The PDK used here is ASAP7 with modified .lib files: the timing, capacitance and power values were changed, while the .lef, .gds and wire RC files are unchanged. All results below are for the modified .lib, and differ from what the original PDK gives.

### src/rtl/muldiv_seq_if.sv
// Handshake bundle between EX and the iterative RV64M multiply/divide unit.
// master = EX side, slave = muldiv_seq.
interface muldiv_seq_if;
    logic        in_valid;
    logic        in_ready;
    logic [6:0]  opcode;
    logic [2:0]  funct3;
    logic [63:0] reg1;
    logic [63:0] reg2;
    logic        flush;
    logic        out_valid;
    logic        out_ready;
    logic [63:0] result;
    logic        busy;

    modport master (
        output in_valid, opcode, funct3, reg1, reg2, flush, out_ready,
        input  in_ready, out_valid, result, busy
    );

    modport slave (
        input  in_valid, opcode, funct3, reg1, reg2, flush, out_ready,
        output in_ready, out_valid, result, busy
    );
endinterface

### src/rtl/muldiv_seq.sv
// Iterative RV64M multiply/divide sequencer: one bit per cycle,
// result held until writeback takes it.
module muldiv_seq (
    input  logic        clk,
    input  logic        reset,
    muldiv_seq_if.slave bus
);
    typedef enum logic [2:0] {
        S_IDLE, S_MUL, S_DIV, S_SPEC, S_DONE
    } state_t;

    state_t state, state_nx;

    logic [5:0]   cnt;
    logic [127:0] acc;
    logic [63:0]  opd;
    logic [2:0]   f3_q;
    logic         w_q;
    logic         a_neg_q;
    logic         b_neg_q;
    logic [63:0]  result_q;

    function automatic logic [63:0] wfix(input logic [63:0] x, input logic w);
        return w ? {{32{x[31]}}, x[31:0]} : x;
    endfunction

    // Operand decode and special-case detection at accept
    logic        is_w, is_div, w_illegal;
    logic        a_signed, b_signed;
    logic [63:0] a_ext, b_ext, a_mag, b_mag, min_val;
    logic        a_neg, b_neg;
    logic        div_zero, div_ovf, special;
    logic [63:0] spec_raw, spec_res;
    logic        accept;

    assign is_w      = (bus.opcode == 7'b0111011);
    assign is_div    = bus.funct3[2];
    assign w_illegal = is_w & ~bus.funct3[2] & (bus.funct3[1:0] != 2'b00);

    assign a_signed = is_div ? ~bus.funct3[0] : (bus.funct3[1:0] != 2'b11);
    assign b_signed = is_div ? ~bus.funct3[0] : ~bus.funct3[1];

    assign a_ext = !is_w ? bus.reg1 :
                   a_signed ? {{32{bus.reg1[31]}}, bus.reg1[31:0]} :
                              {32'd0, bus.reg1[31:0]};
    assign b_ext = !is_w ? bus.reg2 :
                   b_signed ? {{32{bus.reg2[31]}}, bus.reg2[31:0]} :
                              {32'd0, bus.reg2[31:0]};

    assign a_neg = a_signed & a_ext[63];
    assign b_neg = b_signed & b_ext[63];
    assign a_mag = a_neg ? (~a_ext + 64'd1) : a_ext;
    assign b_mag = b_neg ? (~b_ext + 64'd1) : b_ext;

    assign min_val  = is_w ? 64'hFFFF_FFFF_8000_0000 : 64'h8000_0000_0000_0000;
    assign div_zero = is_div & (b_ext == 64'd0);
    assign div_ovf  = is_div & a_signed & (a_ext == min_val) & (&b_ext);
    assign special  = w_illegal | div_zero | div_ovf;

    always_comb begin
        spec_raw = 64'd0;
        if (w_illegal)
            spec_raw = 64'd0;
        else if (div_zero)
            spec_raw = bus.funct3[1] ? a_ext : '1;
        else if (div_ovf)
            spec_raw = bus.funct3[1] ? 64'd0 : a_ext;
    end

    assign spec_res = wfix(spec_raw, is_w);
    assign accept   = (state == S_IDLE) & bus.in_valid & ~bus.flush;

    // One iteration of shift-add multiply / restoring divide
    logic [64:0]  mul_sum;
    logic [127:0] mul_next;
    logic [64:0]  div_hi, div_rem;
    logic         div_ge;
    logic [127:0] div_next;

    assign mul_sum  = {1'b0, acc[127:64]} + (acc[0] ? {1'b0, opd} : 65'd0);
    assign mul_next = {mul_sum, acc[63:1]};

    assign div_hi   = {acc[127:64], acc[63]};
    assign div_ge   = (div_hi >= {1'b0, opd});
    assign div_rem  = div_ge ? (div_hi - {1'b0, opd}) : div_hi;
    assign div_next = {div_rem[63:0], acc[62:0], div_ge};

    logic [127:0] prod_fix;
    logic [63:0]  mul_res, quo, rem, quo_fix, rem_fix, div_res, fin;

    assign prod_fix = (a_neg_q ^ b_neg_q) ? (~mul_next + 128'd1) : mul_next;
    assign mul_res  = (f3_q[1:0] == 2'b00) ? prod_fix[63:0] : prod_fix[127:64];
    assign quo      = div_next[63:0];
    assign rem      = div_next[127:64];
    assign quo_fix  = (a_neg_q ^ b_neg_q) ? (~quo + 64'd1) : quo;
    assign rem_fix  = a_neg_q ? (~rem + 64'd1) : rem;
    assign div_res  = f3_q[1] ? rem_fix : quo_fix;
    assign fin      = wfix((state == S_MUL) ? mul_res : div_res, w_q);

    always_ff @(posedge clk or posedge reset) begin
        if (reset)
            state <= S_IDLE;
        else
            state <= state_nx;
    end

    always_comb begin
        state_nx = state;
        unique case (state)
            S_IDLE: begin
                if (bus.in_valid)
                    state_nx = special ? S_SPEC :
                               (is_div ? S_DIV : S_MUL);
            end
            S_MUL, S_DIV: begin
                if (cnt == 6'd63)
                    state_nx = S_DONE;
            end
            S_SPEC: state_nx = S_DONE;
            S_DONE: begin
                if (bus.out_ready)
                    state_nx = S_IDLE;
            end
            default: state_nx = S_IDLE;
        endcase
        if (bus.flush)
            state_nx = S_IDLE;
    end

    always_comb begin
        bus.in_ready  = (state == S_IDLE);
        bus.busy      = (state != S_IDLE);
        bus.out_valid = (state == S_DONE);
        bus.result    = result_q;
    end

    always_ff @(posedge clk or posedge reset) begin
        if (reset) begin
            cnt      <= 6'd0;
            acc      <= 128'd0;
            opd      <= 64'd0;
            f3_q     <= 3'd0;
            w_q      <= 1'b0;
            a_neg_q  <= 1'b0;
            b_neg_q  <= 1'b0;
            result_q <= 64'd0;
        end else if (bus.flush) begin
            cnt <= 6'd0;
        end else if (accept) begin
            cnt     <= 6'd0;
            f3_q    <= bus.funct3;
            w_q     <= is_w;
            a_neg_q <= a_neg;
            b_neg_q <= b_neg;
            // Multiplier rides in the low half; dividend shifts out of it
            acc     <= {64'd0, is_div ? a_mag : b_mag};
            opd     <= is_div ? b_mag : a_mag;
            if (special)
                result_q <= spec_res;
        end else if (state == S_MUL || state == S_DIV) begin
            acc <= (state == S_MUL) ? mul_next : div_next;
            cnt <= cnt + 6'd1;
            if (cnt == 6'd63)
                result_q <= fin;
        end
    end
endmodule
### src/flat_wrapper.sv
// flat-port wrapper written by rule: the top's interface ports become plain ports
module muldiv_seq_flat 
  (clk, reset, bus_in_valid, bus_opcode, bus_funct3, bus_reg1, bus_reg2, bus_flush, bus_out_ready, bus_in_ready, bus_out_valid, bus_result, bus_busy);
  muldiv_seq_if bus_i ();
  input  logic clk;
  input  logic reset;
  input wire logic [$bits(bus_i.in_valid)-1:0] bus_in_valid;
  input wire logic [$bits(bus_i.opcode)-1:0] bus_opcode;
  input wire logic [$bits(bus_i.funct3)-1:0] bus_funct3;
  input wire logic [$bits(bus_i.reg1)-1:0] bus_reg1;
  input wire logic [$bits(bus_i.reg2)-1:0] bus_reg2;
  input wire logic [$bits(bus_i.flush)-1:0] bus_flush;
  input wire logic [$bits(bus_i.out_ready)-1:0] bus_out_ready;
  output wire logic [$bits(bus_i.in_ready)-1:0] bus_in_ready;
  output wire logic [$bits(bus_i.out_valid)-1:0] bus_out_valid;
  output wire logic [$bits(bus_i.result)-1:0] bus_result;
  output wire logic [$bits(bus_i.busy)-1:0] bus_busy;
  assign bus_i.in_valid = bus_in_valid;
  assign bus_i.opcode = bus_opcode;
  assign bus_i.funct3 = bus_funct3;
  assign bus_i.reg1 = bus_reg1;
  assign bus_i.reg2 = bus_reg2;
  assign bus_i.flush = bus_flush;
  assign bus_i.out_ready = bus_out_ready;
  assign bus_in_ready = bus_i.in_ready;
  assign bus_out_valid = bus_i.out_valid;
  assign bus_result = bus_i.result;
  assign bus_busy = bus_i.busy;
  muldiv_seq u_core (.clk(clk), .reset(reset), .bus(bus_i));
endmodule
### config.mk
export PLATFORM = asap7
export DESIGN_NAME = muldiv_seq_flat
export DESIGN_NICKNAME = d
export VERILOG_FILES = /design/src/rtl/muldiv_seq_if.sv /design/src/rtl/muldiv_seq.sv /design/src/flat_wrapper.sv
export SDC_FILE = /design/constraint.sdc
export NUM_CORES = 2
export LEC_CHECK = 0
export ABC_AREA = 0
export BUFFER_PORTS_ARGS = -buffer_cell BUFx2_ASAP7_75t_R
export CELL_PAD_IN_SITES_DETAIL_PLACEMENT = 1
export CELL_PAD_IN_SITES_GLOBAL_PLACEMENT = 1
export CORE_UTILIZATION = 54
export CORNER = TC
export CTS_CLUSTER_SIZE = 20
export DETAILED_ROUTE_END_ITERATION = 7
export PLACE_DENSITY_LB_ADDON = 0.1
export SLEW_MARGIN = 20
export SYNTH_ARGS = -nofsm -noshare
export SYNTH_HDL_FRONTEND = slang
export SYNTH_SLANG_ARGS = --single-unit
export TC_NLDM_LIB_FILES = /design/modified/asap7sc7p5t_AO_RVT_TT_nldm_211120.lib /design/modified/asap7sc7p5t_INVBUF_RVT_TT_nldm_220122.lib /design/modified/asap7sc7p5t_OA_RVT_TT_nldm_211120.lib /design/modified/asap7sc7p5t_SIMPLE_RVT_TT_nldm_211120.lib /design/modified/asap7sc7p5t_SEQ_RVT_TT_nldm_220123.lib
### constraint.sdc
# times in ps, capacitances in fF
create_clock -name clk -period 2600 [get_ports clk]
set_input_delay 260 -clock clk [delete_from_list [all_inputs] [get_ports clk]]
set_output_delay 260 -clock clk [all_outputs]
set_load 5 [all_outputs]
### asap7_excerpts/config.mk
# From asap7/config.mk (excerpt)
# A value set with ?= is a default, which the design's own settings replace.
export DONT_USE_CELLS          = *x1p*_ASAP7* *xp*_ASAP7*
export DONT_USE_CELLS          += SDF* ICG*
export IO_PLACER_H             ?= M4
export IO_PLACER_V             ?= M5
export MIN_ROUTING_LAYER       ?= M2
export MIN_CLK_ROUTING_LAYER   ?= M4
export MAX_ROUTING_LAYER       ?= M7
### asap7_excerpts/tech.lef
# From asap7/lef/asap7_tech_1x_201209.lef (excerpt)
LAYER M2
  TYPE ROUTING ;
  DIRECTION HORIZONTAL ;
  WIDTH 0.018 ;
  PITCH 0.045 0.036 ;
END M2
LAYER M3
  TYPE ROUTING ;
  DIRECTION VERTICAL ;
  PITCH 0.036 ;
  WIDTH 0.018 ;
END M3
LAYER M4
  TYPE ROUTING ;
  DIRECTION HORIZONTAL ;
  PITCH 0.048 ;
  WIDTH 0.024 ;
END M4
LAYER M5
  TYPE ROUTING ;
  DIRECTION VERTICAL ;
  PITCH 0.048 ;
  WIDTH 0.024 ;
END M5
LAYER M6
  TYPE ROUTING ;
  DIRECTION HORIZONTAL ;
  PITCH 0.064 ;
  WIDTH 0.032 ;
END M6
LAYER M7
  TYPE ROUTING ;
  DIRECTION VERTICAL ;
  PITCH 0.064 ;
  WIDTH 0.032 ;
  TYPE ROUTING ;
  DIRECTION VERTICAL ;
END M7
# From asap7/lef/asap7sc7p5t_28_R_1x_220121a.lef (excerpt)
SITE asap7sc7p5t
  CLASS CORE ;
  SIZE 0.054 BY 0.270 ;
END asap7sc7p5t
### asap7_excerpts/setRC.tcl
# From asap7/setRC.tcl (excerpt)
# Resistance in kohm and capacitance in fF, per um of wire. Final timing uses extracted values instead.
set_layer_rc -layer M2 -resistance 4.62311E-02 -capacitance 1.84542E-01
set_layer_rc -layer M3 -resistance 3.63251E-02 -capacitance 1.53955E-01
set_layer_rc -layer M4 -resistance 2.03083E-02 -capacitance 1.89434E-01
set_layer_rc -layer M5 -resistance 1.93005E-02 -capacitance 1.71593E-01
set_layer_rc -layer M6 -resistance 1.18619E-02 -capacitance 1.76146E-01
set_layer_rc -layer M7 -resistance 1.25311E-02 -capacitance 1.47030E-01
set_wire_rc -signal -resistance 3.23151E-02 -capacitance 1.73323E-01
set_wire_rc -clock -resistance 5.13971E-02 -capacitance 1.44549E-01
### asap7_excerpts/modified/cells.lib
/* modified .lib: these are not the original PDK's values */
/* An excerpt, not the whole library; the values are the modified ones that the flow read. It holds,
   for a selection of cell families, the type with the most total area after synthesis. It also
   covers part of the worst setup path after synthesis. Delay tables are given for some arcs of that
   path, cut to the rows and columns near its slews and loads. Where several tables fit an arc's
   edges, the slowest sets its delay; tables that set no delay on this path are left out. Further
   tables are examples, with their first few index points only. Units and nominal conditions, the
   same in each file, are given once. Everything else is left out. */
/* /design/modified/asap7sc7p5t_AO_RVT_TT_nldm_211120.lib (modified) */
library (asap7sc7p5t_AO_RVT_TT_nldm_211120) {
  delay_model : table_lookup;
  capacitive_load_unit (1,ff);
  leakage_power_unit : "1pW";
  time_unit : "1ps";
  voltage_unit : "1V";
  nom_voltage : 0.7;
  lu_table_template (delay_template_7x7_x1) {
    variable_1 : input_net_transition;
    variable_2 : total_output_net_capacitance;
  }
  power_lut_template (power_template_7x7_x1) {
    variable_1 : input_transition_time;
    variable_2 : total_output_net_capacitance;
  }
  cell (AO21x1_ASAP7_75t_R) {
    area : 0.08748;
    leakage_power () {
      value : 109.2;
    }
    pin (Y) {
      direction : output;
      function : "(A1 * A2) + (B)";
      max_capacitance : 46.08;
      internal_power () {
        related_pin : "B";
        when : "(!A1 * !A2)";
        rise_power (power_template_7x7_x1) {
          index_1 ("5, 10, 20");
          index_2 ("0.72, 1.44");
          values ( \
            "0.16778, 0.174509", \
            "0.160874, 0.167223", \
            "0.154108, 0.159459" \
          );
        }
      }
    }
    pin (A1) {
      direction : input;
      capacitance : 0.811796;
      rise_capacitance : 0.811796;
      fall_capacitance : 0.799319;
    }
    pin (A2) {
      direction : input;
      capacitance : 0.832229;
      rise_capacitance : 0.832229;
      fall_capacitance : 0.831631;
    }
    pin (B) {
      direction : input;
      capacitance : 0.833276;
      rise_capacitance : 0.824185;
      fall_capacitance : 0.833276;
    }
  }
  cell (AOI211x1_ASAP7_75t_R) {
    area : 0.17496;
    pin (Y) {
      direction : output;
      function : "(!A1 * !B * !C) + (!A2 * !B * !C)";
      max_capacitance : 46.08;
      timing () {
        related_pin : "B";
        timing_sense : negative_unate;
        timing_type : combinational;
        when : "(!A1 * A2 * !C)";
        cell_rise (delay_template_7x7_x1) {
          index_1 ("20, 40, 80");
          index_2 ("1.44, 2.88");
          values ( \
            "16.3873, 22.9565", \
            "19.7867, 26.9031", \
            "24.686, 33.2435" \
          );
        }
      }
    }
    pin (A1) {
      direction : input;
      capacitance : 1.19917;
      rise_capacitance : 1.18751;
      fall_capacitance : 1.19917;
    }
    pin (A2) {
      direction : input;
      capacitance : 1.32138;
      rise_capacitance : 1.29834;
      fall_capacitance : 1.32138;
    }
    pin (B) {
      direction : input;
      capacitance : 1.28578;
      rise_capacitance : 1.26577;
      fall_capacitance : 1.28578;
    }
    pin (C) {
      direction : input;
      capacitance : 1.40772;
      rise_capacitance : 1.40772;
      fall_capacitance : 1.40672;
    }
  }
}
/* /design/modified/asap7sc7p5t_INVBUF_RVT_TT_nldm_220122.lib (modified) */
library (asap7sc7p5t_INVBUF_RVT_TT_nldm_211120) {
  lu_table_template (delay_template_7x7_x1) {
    variable_1 : input_net_transition;
    variable_2 : total_output_net_capacitance;
  }
  cell (BUFx2_ASAP7_75t_R) {
    area : 0.0729;
    leakage_power () {
      value : 139.155;
    }
    pin (Y) {
      direction : output;
      function : "A";
      max_capacitance : 92.16;
    }
    pin (A) {
      direction : input;
      capacitance : 0.582364;
      rise_capacitance : 0.582364;
      fall_capacitance : 0.582311;
    }
  }
  cell (BUFx3_ASAP7_75t_R) {
    area : 0.08748;
    pin (Y) {
      direction : output;
      function : "A";
      max_capacitance : 92.16;
      timing () {
        related_pin : "A";
        timing_sense : positive_unate;
        timing_type : combinational;
        cell_fall (delay_template_7x7_x1) {
          index_1 ("10, 20, 40");
          index_2 ("5.76, 11.52, 23.04");
          values ( \
            "16.2968, 20.7675, 29.2747", \
            "18.7418, 23.099, 31.5984", \
            "23.06, 27.5473, 35.9665" \
          );
        }
      }
    }
    pin (A) {
      direction : input;
      capacitance : 0.686253;
      rise_capacitance : 0.686253;
      fall_capacitance : 0.686227;
    }
  }
  cell (INVx1_ASAP7_75t_R) {
    area : 0.04374;
    leakage_power () {
      value : 48.0893;
    }
    pin (Y) {
      direction : output;
      function : "!A";
      max_capacitance : 46.08;
      timing () {
        related_pin : "A";
        timing_sense : negative_unate;
        timing_type : combinational;
        cell_rise (delay_template_7x7_x1) {
          index_1 ("10, 20");
          index_2 ("0.72, 1.44, 2.88");
          values ( \
            "5.65458, 7.55034, 11.2534", \
            "7.53558, 9.92459, 13.757" \
          );
        }
      }
    }
    pin (A) {
      direction : input;
      capacitance : 0.892696;
      rise_capacitance : 0.892696;
      fall_capacitance : 0.892292;
    }
  }
}
/* /design/modified/asap7sc7p5t_OA_RVT_TT_nldm_211120.lib (modified) */
library (asap7sc7p5t_OA_RVT_TT_nldm_211120) {
  lu_table_template (delay_template_7x7_x1) {
    variable_1 : input_net_transition;
    variable_2 : total_output_net_capacitance;
  }
  cell (OA21x2_ASAP7_75t_R) {
    area : 0.10206;
    leakage_power () {
      value : 140.479;
    }
    pin (Y) {
      direction : output;
      function : "(A1 * B) + (A2 * B)";
      max_capacitance : 92.16;
      timing () {
        related_pin : "A1";
        timing_sense : positive_unate;
        timing_type : combinational;
        cell_rise (delay_template_7x7_x1) {
          index_1 ("5, 10, 20");
          index_2 ("1.44, 2.88");
          values ( \
            "17.0383, 20.0173", \
            "18.2668, 21.2438", \
            "20.9408, 23.8726" \
          );
        }
      }
    }
    pin (A1) {
      direction : input;
      capacitance : 0.687808;
      rise_capacitance : 0.67846;
      fall_capacitance : 0.687808;
    }
    pin (A2) {
      direction : input;
      capacitance : 0.725265;
      rise_capacitance : 0.724066;
      fall_capacitance : 0.725265;
    }
    pin (B) {
      direction : input;
      capacitance : 0.710091;
      rise_capacitance : 0.710091;
      fall_capacitance : 0.700738;
    }
  }
}
/* /design/modified/asap7sc7p5t_SIMPLE_RVT_TT_nldm_211120.lib (modified) */
library (asap7sc7p5t_SIMPLE_RVT_TT_nldm_211120) {
  lu_table_template (delay_template_7x7_x1) {
    variable_1 : input_net_transition;
    variable_2 : total_output_net_capacitance;
  }
  power_lut_template (power_template_7x7_x1) {
    variable_1 : input_transition_time;
    variable_2 : total_output_net_capacitance;
  }
  cell (AND2x2_ASAP7_75t_R) {
    area : 0.08748;
    leakage_power () {
      value : 175.25;
    }
    pin (Y) {
      direction : output;
      function : "(A * B)";
      max_capacitance : 92.16;
    }
    pin (A) {
      direction : input;
      capacitance : 0.715322;
      rise_capacitance : 0.715322;
      fall_capacitance : 0.695752;
    }
    pin (B) {
      direction : input;
      capacitance : 0.778957;
      rise_capacitance : 0.778517;
      fall_capacitance : 0.778957;
    }
  }
  cell (AND3x1_ASAP7_75t_R) {
    area : 0.08748;
    pin (Y) {
      direction : output;
      function : "(A * B * C)";
      max_capacitance : 46.08;
      timing () {
        related_pin : "A";
        timing_sense : positive_unate;
        timing_type : combinational;
        cell_rise (delay_template_7x7_x1) {
          index_1 ("10, 20");
          index_2 ("0.72, 1.44");
          values ( \
            "21.1111, 24.5961", \
            "23.7192, 27.1041" \
          );
        }
      }
    }
    pin (A) {
      direction : input;
      capacitance : 0.872837;
      rise_capacitance : 0.871871;
      fall_capacitance : 0.872837;
    }
    pin (B) {
      direction : input;
      capacitance : 0.818462;
      rise_capacitance : 0.818462;
      fall_capacitance : 0.800829;
    }
    pin (C) {
      direction : input;
      capacitance : 0.817389;
      rise_capacitance : 0.817389;
      fall_capacitance : 0.79813;
    }
  }
  cell (MAJx2_ASAP7_75t_R) {
    area : 0.13122;
    leakage_power () {
      value : 184.843;
    }
    pin (Y) {
      direction : output;
      function : "(A * B) + (A * C) + (B * C)";
      max_capacitance : 92.16;
      timing () {
        related_pin : "A";
        timing_sense : positive_unate;
        timing_type : combinational;
        cell_rise (delay_template_7x7_x1) {
          index_1 ("5, 10");
          index_2 ("1.44, 2.88, 5.76");
          values ( \
            "15.7007, 18.4867, 23.2172", \
            "16.7694, 19.5499, 24.2802" \
          );
        }
      }
    }
    pin (A) {
      direction : input;
      capacitance : 0.908379;
      rise_capacitance : 0.907826;
      fall_capacitance : 0.908379;
    }
    pin (B) {
      direction : input;
      capacitance : 1.71412;
      rise_capacitance : 1.70053;
      fall_capacitance : 1.71412;
    }
    pin (C) {
      direction : input;
      capacitance : 1.4577;
      rise_capacitance : 1.4577;
      fall_capacitance : 1.45643;
    }
  }
  cell (NAND2x1_ASAP7_75t_R) {
    area : 0.08748;
    leakage_power () {
      value : 99.4467;
    }
    pin (Y) {
      direction : output;
      function : "(!A) + (!B)";
      max_capacitance : 46.08;
      timing () {
        related_pin : "A";
        timing_sense : negative_unate;
        timing_type : combinational;
        cell_rise (delay_template_7x7_x1) {
          index_1 ("5, 10, 20");
          index_2 ("0.72, 1.44, 2.88");
          values ( \
            "7.99037, 10.2728, 14.7246", \
            "9.31123, 11.6686, 16.1055", \
            "12.128, 14.441, 18.9328" \
          );
        }
      }
    }
    pin (A) {
      direction : input;
      capacitance : 1.0793;
      rise_capacitance : 1.0793;
      fall_capacitance : 1.03983;
    }
    pin (B) {
      direction : input;
      capacitance : 1.07946;
      rise_capacitance : 1.07784;
      fall_capacitance : 1.07946;
    }
  }
  cell (NOR2x1_ASAP7_75t_R) {
    area : 0.08748;
    leakage_power () {
      value : 108.323;
    }
    pin (Y) {
      direction : output;
      function : "(!A * !B)";
      max_capacitance : 46.08;
      timing () {
        related_pin : "A";
        timing_sense : negative_unate;
        timing_type : combinational;
        cell_rise (delay_template_7x7_x1) {
          index_1 ("5, 10, 20");
          index_2 ("0.72, 1.44");
          values ( \
            "10.8255, 14.098", \
            "12.5793, 15.8777", \
            "15.3639, 19.0341" \
          );
        }
      }
    }
    pin (A) {
      direction : input;
      capacitance : 1.46199;
      rise_capacitance : 1.40706;
      fall_capacitance : 1.46199;
    }
    pin (B) {
      direction : input;
      capacitance : 1.48508;
      rise_capacitance : 1.48508;
      fall_capacitance : 1.48148;
    }
  }
  cell (OR3x1_ASAP7_75t_R) {
    area : 0.08748;
    leakage_power () {
      value : 141.265;
    }
    pin (Y) {
      direction : output;
      function : "(A) + (B) + (C)";
      max_capacitance : 46.08;
      timing () {
        related_pin : "B";
        timing_sense : positive_unate;
        timing_type : combinational;
        cell_fall (delay_template_7x7_x1) {
          index_1 ("20, 40");
          index_2 ("0.72, 1.44, 2.88");
          values ( \
            "32.8241, 36.6264, 42.9169", \
            "37.5732, 41.4218, 47.7639" \
          );
        }
      }
    }
    pin (A) {
      direction : input;
      capacitance : 0.603339;
      rise_capacitance : 0.603339;
      fall_capacitance : 0.6012;
    }
    pin (B) {
      direction : input;
      capacitance : 0.564123;
      rise_capacitance : 0.552578;
      fall_capacitance : 0.564123;
    }
    pin (C) {
      direction : input;
      capacitance : 0.564415;
      rise_capacitance : 0.551792;
      fall_capacitance : 0.564415;
    }
  }
  cell (OR4x1_ASAP7_75t_R) {
    area : 0.10206;
    pin (Y) {
      direction : output;
      function : "(A) + (B) + (C) + (D)";
      max_capacitance : 46.08;
      timing () {
        related_pin : "C";
        timing_sense : positive_unate;
        timing_type : combinational;
        cell_fall (delay_template_7x7_x1) {
          index_1 ("10, 20, 40");
          index_2 ("1.44, 2.88");
          values ( \
            "43.5584, 50.5616", \
            "45.7174, 52.7016", \
            "49.7933, 56.7662" \
          );
        }
      }
    }
    pin (A) {
      direction : input;
      capacitance : 0.608098;
      rise_capacitance : 0.608098;
      fall_capacitance : 0.604348;
    }
    pin (B) {
      direction : input;
      capacitance : 0.562892;
      rise_capacitance : 0.551895;
      fall_capacitance : 0.562892;
    }
    pin (C) {
      direction : input;
      capacitance : 0.558733;
      rise_capacitance : 0.54777;
      fall_capacitance : 0.558733;
    }
    pin (D) {
      direction : input;
      capacitance : 0.578577;
      rise_capacitance : 0.565888;
      fall_capacitance : 0.578577;
    }
  }
  cell (TIEHIx1_ASAP7_75t_R) {
    area : 0.04374;
    leakage_power () {
      value : 0.762845;
    }
    pin (H) {
      direction : output;
      function : "1";
    }
  }
  cell (XNOR2x2_ASAP7_75t_R) {
    area : 0.16038;
    leakage_power () {
      value : 201.056;
    }
    pin (Y) {
      direction : output;
      function : "(A * B) + (!A * !B)";
      max_capacitance : 92.16;
      timing () {
        related_pin : "A";
        timing_sense : negative_unate;
        timing_type : combinational;
        when : "!B";
        cell_fall (delay_template_7x7_x1) {
          index_1 ("10, 20, 40");
          index_2 ("1.44, 2.88");
          values ( \
            "34.7244, 38.2828", \
            "37.7684, 41.3118", \
            "42.3363, 45.8844" \
          );
        }
      }
      internal_power () {
        related_pin : "B";
        when : "!A";
        rise_power (power_template_7x7_x1) {
          index_1 ("5, 10");
          index_2 ("1.44, 2.88, 5.76");
          values ( \
            "0.504382, 0.512455, 0.520388", \
            "0.500304, 0.508042, 0.515685" \
          );
        }
      }
    }
    pin (A) {
      direction : input;
      capacitance : 1.05047;
      rise_capacitance : 1.04586;
      fall_capacitance : 1.05047;
    }
    pin (B) {
      direction : input;
      capacitance : 1.01558;
      rise_capacitance : 1.01558;
      fall_capacitance : 0.902632;
    }
  }
}
/* /design/modified/asap7sc7p5t_SEQ_RVT_TT_nldm_220123.lib (modified) */
library (asap7sc7p5t_SEQ_RVT_TT_nldm_220123) {
  lu_table_template (delay_template_7x7) {
    variable_1 : input_net_transition;
    variable_2 : total_output_net_capacitance;
  }
  power_lut_template (passive_power_template_7x1) {
    variable_1 : input_transition_time;
  }
  cell (DFFASRHQNx1_ASAP7_75t_R) {
    area : 0.37908;
    leakage_power () {
      value : 288.555;
    }
    pin (QN) {
      direction : output;
      function : "IQN";
      max_capacitance : 46.08;
      timing () {
        related_pin : "CLK";
        timing_sense : non_unate;
        timing_type : rising_edge;
        cell_rise (delay_template_7x7) {
          index_1 ("5, 10, 20");
          index_2 ("0.72, 1.44, 2.88");
          values ( \
            "44.106, 48.5664, 55.9014", \
            "45.5892, 50.0482, 57.3881", \
            "48.4748, 52.9487, 60.2808" \
          );
        }
      }
    }
    pin (CLK) {
      direction : input;
      capacitance : 0.518447;
      rise_capacitance : 0.518447;
      fall_capacitance : 0.516428;
      internal_power () {
        when : "(!D * !RESETN * !SETN * !QN)";
        rise_power (passive_power_template_7x1) {
          index_1 ("5, 10, 20");
          values ( \
            "0.403191, 0.398803, 0.391434" \
          );
        }
      }
    }
    pin (D) {
      direction : input;
      capacitance : 0.62908;
      rise_capacitance : 0.62908;
      fall_capacitance : 0.625806;
    }
    pin (RESETN) {
      direction : input;
      capacitance : 0.828565;
      rise_capacitance : 0.828565;
      fall_capacitance : 0.825803;
    }
    pin (SETN) {
      direction : input;
      capacitance : 1.20898;
      rise_capacitance : 1.20651;
      fall_capacitance : 1.20898;
    }
    ff (IQN,IQNN) {
      clear : "!SETN";
      clocked_on : "CLK";
      next_state : "!D";
      preset : "!RESETN";
    }
  }
}
Results with the modified .lib:
**Word level (Yosys, flattened, before mapping)**

Index checks and enable logic that the tools add are counted.

- Input port bits: 143
- Word-level logic and storage cells: 110
- Output and inout port bits: 67
- Bits in registers: 270

- Reductions and logical operators: 15
- Bitwise gates (word level): 22
- Muxes and demuxes: 43
- $lt $le $gt $ge: 1
- Add/sub/neg operators: 8
- Equal/unequal tests: 12

Operators with widths:

| kind | number |
|---|---|
| 64-bit 2-to-1 mux | 26 |
| 128-bit 2-to-1 mux | 4 |
| 64-bit by 1-bit adder with 64-bit output, second input constant | 4 |
| 64-bit inverter | 4 |
| 128-bit by 1-bit adder with 128-bit output, second input constant | 1 |
| 128-bit inverter | 1 |
| 64-bit by 64-bit adder with 65-bit output | 1 |
| 65-bit by 64-bit greater-or-equal comparator with 1-bit output | 1 |
| 64-bit == test | 1 |
| 64-bit zero test | 1 |
| 64-bit AND reduction | 1 |
| 64-bit subtractor | 1 |
| 63-bit 2-to-1 mux | 1 |
| 6-bit 2-to-1 mux | 3 |
| 3-bit 2-to-1 mux | 5 |
| 3-bit case mux with 4 select lines | 1 |
| 1-bit bitwise AND | 10 |
| 7-bit by 6-bit == test with 1-bit output, second input constant | 1 |
| 6-bit by 1-bit adder with 6-bit output, second input constant | 1 |
| 3-bit by 2-bit == test with 1-bit output, second input constant | 2 |
| 6-bit == test, second input constant | 1 |
| 3-bit inequality test, second input constant | 2 |
| 2-bit nonzero test | 3 |
| 3-bit nonzero test | 2 |
| 17 further kinds | 23 |

**Logic depth before layout (Yosys ltp)**

- Word-level depth: 13
- Depth in mapped cells: 30
- Depth with buffers taken out: 20

**Worst setup path before layout**

Ideal clock, no wire load.

- Path kind: input-to-reg
- Start: in bus_reg1[4]
- End: reg u_core.opd[61]
- Library setup time: 15.8 ps
- Arrival time: 954.2 ps
- Cell stages on the path: 19
- Setup slack: 1630.0 ps
- Cells stage by stage: OR5x1 -> OR5x1 -> OR4x1 -> OR5x1 -> OR3x1 -> OR3x1 -> BUFx3 -> OR5x1 -> AO21x1 -> OR3x1 -> BUFx2 -> OR4x1 -> AOI211x1 -> AND2x2 -> AND3x1 -> OR2x2 -> XNOR2x2 -> AO222x2 -> INVx1

- Cells in the longest elaborated chain, start to end: 6

Ends and longest elaborated chain:

| item | RTL line | text |
|---|---|---|
| start: declaration | flat_wrapper.sv:10 | `input wire logic [$bits(bus_i.reg1)-1:0] bus_reg1;` |
| 64-bit 2-to-1 mux | muldiv_seq.sv:44 | `a_signed ? {{32{bus.reg1[31]}}, bus.reg1[31:0]} :` |
| 64-bit 2-to-1 mux * | muldiv_seq.sv:43 | `assign a_ext = !is_w ? bus.reg1 :` |
| 64-bit inverter * | muldiv_seq.sv:52 | `assign a_mag = a_neg ? (~a_ext + 64'd1) : a_ext;` |
| 64-bit by 1-bit adder with 64-bit output * | muldiv_seq.sv:52 |  |
| 64-bit 2-to-1 mux * | muldiv_seq.sv:52 |  |
| 64-bit 2-to-1 mux * | muldiv_seq.sv:157 | `opd <= is_div ? b_mag : a_mag;` |
| end signal: assignment | muldiv_seq.sv:157 |  |
| end: declaration | muldiv_seq.sv:16 | `logic [63:0] opd;` |

Mark *: on every way between the ends. The rest lies on a longest branch, timed or not.
A chain may end at the register's enable or synchronous reset.

**Worst setup path after layout**

- Start: in bus_reg1[3]
- End: reg u_core.opd[61]

Same word-level chain as after synthesis.

**Use of the excerpt's cells after synthesis**

Instances and area:

| cell type | number | total area (µm²) |
|---|---|---|
| DFFASRHQNx1 | 270 | 102.352 |
| XNOR2x2 | 530 | 85.001 |
| AO21x1 | 714 | 62.461 |
| NAND2x1 | 441 | 38.579 |
| BUFx2 | 500 | 36.450 |
| AND2x2 | 397 | 34.730 |
| OA21x2 | 323 | 32.965 |
| AND3x1 | 274 | 23.970 |
| OR3x1 | 246 | 21.520 |
| NOR2x1 | 228 | 19.945 |
| INVx1 | 340 | 14.872 |
| OR4x1 | 112 | 11.431 |
| AOI211x1 | 47 | 8.223 |
| MAJx2 | 56 | 7.348 |
| BUFx3 | 5 | 0.437 |
| TIEHIx1 | 1 | 0.044 |
| other types (27) | 1643 | 208.567 |
| all cells | 6127 | 708.894 |

**Worst setup path after synthesis, arc by arc**

Ideal clock, no wire load.

- Path kind: input-to-reg
- Arrival at the input port: 260.0 ps

Arcs:

| cell type | timing arc | transitions | input slew (ps) | fanout | load capacitance (fF) | cell delay (ps) | arrival at the output (ps) |
|---|---|---|---|---|---|---|---|
| OR5x1 | E to Y | fall to fall | 0.0 | 4 | 2.58 | 57.9 | 317.9 |
| OR5x1 | E to Y | fall to fall | 31.3 | 4 | 2.63 | 64.4 | 382.3 |
| OR4x1 | C to Y | fall to fall | 31.6 | 3 | 2.78 | 54.6 | 436.9 |
| OR5x1 | E to Y | fall to fall | 29.8 | 5 | 3.36 | 67.6 | 504.5 |
| OR3x1 | C to Y | fall to fall | 36.7 | 6 | 4.01 | 50.7 | 555.2 |
| OR3x1 | B to Y | fall to fall | 35.5 | 1 | 0.69 | 36.3 | 591.5 |
| BUFx3 | A to Y | fall to fall | 12.9 | 9 | 7.29 | 18.2 | 609.7 |
| OR5x1 | A to Y | fall to fall | 14.0 | 3 | 2.60 | 51.7 | 661.5 |
| AO21x1 | B to Y | fall to fall | 31.4 | 3 | 3.04 | 28.1 | 689.6 |
| OR3x1 | A to Y | fall to fall | 19.5 | 1 | 0.58 | 30.5 | 720.1 |
| BUFx2 | A to Y | fall to fall | 11.7 | 6 | 6.07 | 19.8 | 740.0 |
| OR4x1 | A to Y | fall to fall | 16.5 | 3 | 2.75 | 46.8 | 786.8 |
| AOI211x1 | B to Y | fall to rise | 29.6 | 3 | 2.06 | 20.9 | 807.7 |
| AND2x2 | A to Y | rise to rise | 29.8 | 3 | 2.50 | 25.2 | 832.9 |
| AND3x1 | A to Y | rise to rise | 15.1 | 2 | 1.18 | 24.6 | 857.6 |
| OR2x2 | B to Y | rise to rise | 15.2 | 1 | 1.05 | 21.6 | 879.2 |
| XNOR2x2 | A to Y | rise to fall | 10.6 | 2 | 1.91 | 36.1 | 915.3 |
| AO222x2 | B2 to Y | fall to fall | 13.3 | 1 | 0.89 | 33.4 | 948.6 |
| INVx1 | A to Y | fall to rise | 10.8 | 1 | 0.63 | 5.6 | 954.2 |

- Arrival time: 954.2 ps
- Required time: 2584.2 ps
- Setup slack: 1630.0 ps

Results with the modified .lib:
==> impl_metrics.yaml <==
layout:
  area_growth_pct: 2.15
  fillers: 9861
  diodes: 0
  nets: 6317
  layout-drive-gt1-share_pct: 36.0
run_status:
  status: "complete, no violations"
hold_path:
  hold_start: "u_core.acc[0]"
  hold_class: "reg2reg"
worst_setup_path:
  arrival_ps: 1080
  setup.worst_path.start: "bus_reg1[3]"
  rr_endpoint: "u_core.bus.result[36]"
  crit_type: "in2reg"
  end_kind: "flop"
  r2r-start: "u_core.opd[45]"
  rr_worst_depth: 17
  r2r_slack_ps: 1567
  required_ps: 2645
  path_max_fanout: 9
  cp-start-kind: "input port"
  endpoint: "u_core.opd[61]"
timing:
  timing.hold.ws_ps: 50.2
  finClkSkew_ps: 11.1
  period_share_pct: 39.8
  setup_viol: 0
  tightestPinTransition_ps: 275
  rsz0062_at_grt: "false"
  tns_ps: 0
  hold_viol: 0
  fmax_ghz: 0.965
  final_max_slew_viol_count: 0
  final.min_clock_period_ps: 1036
  maxSlewHeadroom_pct: 14.0
placement:
  portBuffers: 209
  place.gp.congestion: 0.678
  dpl.hpwl_mm: 20.6
cts:
  clock_latency_ps: 68
  cts_sinks: 270
  cts_resized: 0
  tritoncts: "done"
  cts_hold_buf: 0
  clk_pin_slew_ps: 12
  clockRootBuffer: "BUFx8"
  cts_max_level: 1
  cts_setup_buffers: 0
  clockBufferDepth: 3
  numCtsBuffers: 19
power:
  p_comb_share_pct: 76.9
  seq_power_share_pct: 16.5
  ir_drop_uv: 1110
  switching_share_pct: 47.0
  power_frac_clock_pct: 6.6
  power_mw: 2.25
  p_per_area_nw_per_um2: 3110
  internal_power_mw: 1.19
  p_leak_nw: 604
  power_switching_mw: 1.06
yosys:
  synth_ff_type: "DFFASRHQNx1"
  avgSynthCellArea_sq_um: 0.116
  ys_types: 43
  yosysSeqAreaShare_pct: 14.4
  yosys_warnings: 1
  synthCells: 6127
  synthTopCellsByArea: "DFFASRHQNx1 (14%), XNOR2x2 (12%), AO21x1 (8.8%), NAND2x1 (5.4%), BUFx2 (5.1%)"
  synth-async-reset-ratio_pct: 100
  yosys.area.top_type: "DFFASRHQNx1"
  synth_top_area_share_pct: 14.4
  synth_area_sq_um: 709
  ys_ff_latch: 270
grt:
  grtUsageTotal_pct: 20.1
  grt_pass1_wl_mm: 36.0
  grt_pass1_vias: 54700
  grt_overflow: 0
  grt_max_degree: 158
die:
  die_y_um: 38.2
  die_x_um: 38.2
  boundaryPins: 210
  coreArea_sq_um: 1300
  fp-row-count: 133
  fp.dieArea_sq_um: 1460
  initial_core_util_pct: 54.6
flow_run:
  drv_cap: 0
detailed_routing:
  drtAntennaViolNets: 0
  drt_iter0_drc: 2120
  drc: 0
  wl_per_cell_um: 3.98
  drt_first_pass_iters: 6
  via_per_inst: 9.98
  routed_wl_mm: 26.0
  vias: 65000
[placed cells by master (no fill, tap or decap), types with 161 or more instances in the layout]
master	instances
AND2x2	397
AND3x1	274
AND4x1	211
AO21x1	712
AOI21x1	161
BUFx2	209
DFFASRHQNx1	270
INVx1	337
NAND2x1	441
NOR2x1	228
OA211x2	187
OA21x2	323
OR2x2	202
OR3x1	246
TIEHIx1	270
XNOR2x2	530
[synthesized netlist by cell type, types with 34 or more instances]
library cell and n:
AND5x1 78, AND3x1 274, NOR2x1 228, OR3x1 246, OA21x2 323, AND4x1 211, OR4x1 112, AO211x2 36
AOI211x1 47, INVx1 340, AO21x1 714, OR2x2 202, BUFx2 500, OA211x2 187, AO32x1 55, OR5x1 70
MAJx2 56, NAND3x1 47, NAND2x1 441, AO22x1 85, AOI21x1 161, XNOR2x2 530, AO221x1 114, AND2x2 397
OAI21x1 113, DFFASRHQNx1 270, XOR2x2 86, AO31x2 34
[registers in the layout, summed over array words and instances, names as in the netlist]
| signal | cells |
|---|---|
| u_core.a_neg_q | 1 |
| u_core.opd | 64 |
| u_core.cnt | 6 |
| u_core.f3_q | 2 |
| u_core.bus.result | 64 |
| u_core.acc | 128 |
| u_core.w_q | 1 |
| u_core.state | 3 |
| u_core.b_neg_q | 1 |
[routing by layer]
metal / track usage, % / vias to the layer above / wire [um]
M1: - / 22100 / -
M2: 46.7 / 36600 / 8600
M3: 39.4 / 5858 / 12100
M4: 8.15 / 498 / 4410
M5: 4.04 / 14 / 823
M6: 0.0713 / 0 / 24
M7: 0.00754 / - / 0
[kinds of logic (layout without fill, tap and decap cells)]
group                    Yosys count  in the layout  synth area share (%)
other                              1            270               0.00617
AND/OR/NAND/NOR                 2331           2331                  30.8
XOR/XNOR                         616            616                  13.9
AO/OA/AOI/OAI                   2003           2003                  32.4
adder cells (fa/ha/maj)           58             58                  1.09
flip-flops                       270            270                  14.4
buffers and inverters            848            632                  7.35
[layout make-up]
cell class | count | area (sq um) | area share, %
clock buffers | 20 | 5.73 | 0.791
clock inverters | 9 | 0.889 | 0.123
inverters | 340 | 14.9 | 2.06
multi-input cells | 5008 | 554 | 76.6
flip-flops and latches | 270 | 102 | 14.1
well taps | 333 | 9.71 | 1.34
tie cells | 270 | 11.8 | 1.63
repair buffers | 263 | 24.2 | 3.34
[metrics by stage]
stage | setup slack [ps] | instance area, sq um | util (%) | cells
global route | 1559 | 724 | 55.7 | 6513
detailed placement | 1517 | 713 | 54.9 | 6474
floorplan | 1630 | 721 | - | 6396
global placement | 1526 | 713 | 54.9 | 6474
CTS | 1582 | 720 | 55.4 | 6503
finish | 1564 | 724 | 55.7 | 6513
[worst max-delay path: stages]
cell	delay, ps
BUFx2	14
OR5x1	62
OR5x1	68
OR4x1	57
OR5x1	72
OR3x1	55
OR3x1	76
OR5x1	73
AO21x1	30
OR3x1	58
OR4x1	61
AOI211x1	24
AND2x2	30
AND3x1	27
OR2x2	23
XNOR2x2	39
AO222x2	34
INVx1	6
[worst min path at each step]
stage	end	slack [ps]	depth (start not counted)
6_report	u_core.acc[0]	50	1
5_1_grt	u_core.acc[0]	51	1
4_1_cts	u_core.acc[0]	50	1
3_5_place_dp	u_core.acc[0]	50	1
3_3_place_gp	u_core.acc[0]	49	1
2_1_floorplan	u_core.bus.result[49]	50	1
[power by group through the flow]
stage	registers (mW)	logic, mW	clock network (mW)
4_1_cts	0.368	1.69	0.147
6_report	0.372	1.73	0.148
5_1_grt	0.375	1.76	0.151
3_5_place_dp	0.371	1.68	0
3_3_place_gp	0.369	1.68	0
2_1_floorplan	0.259	1.64	0
Power figures use the tool's default switching activity.
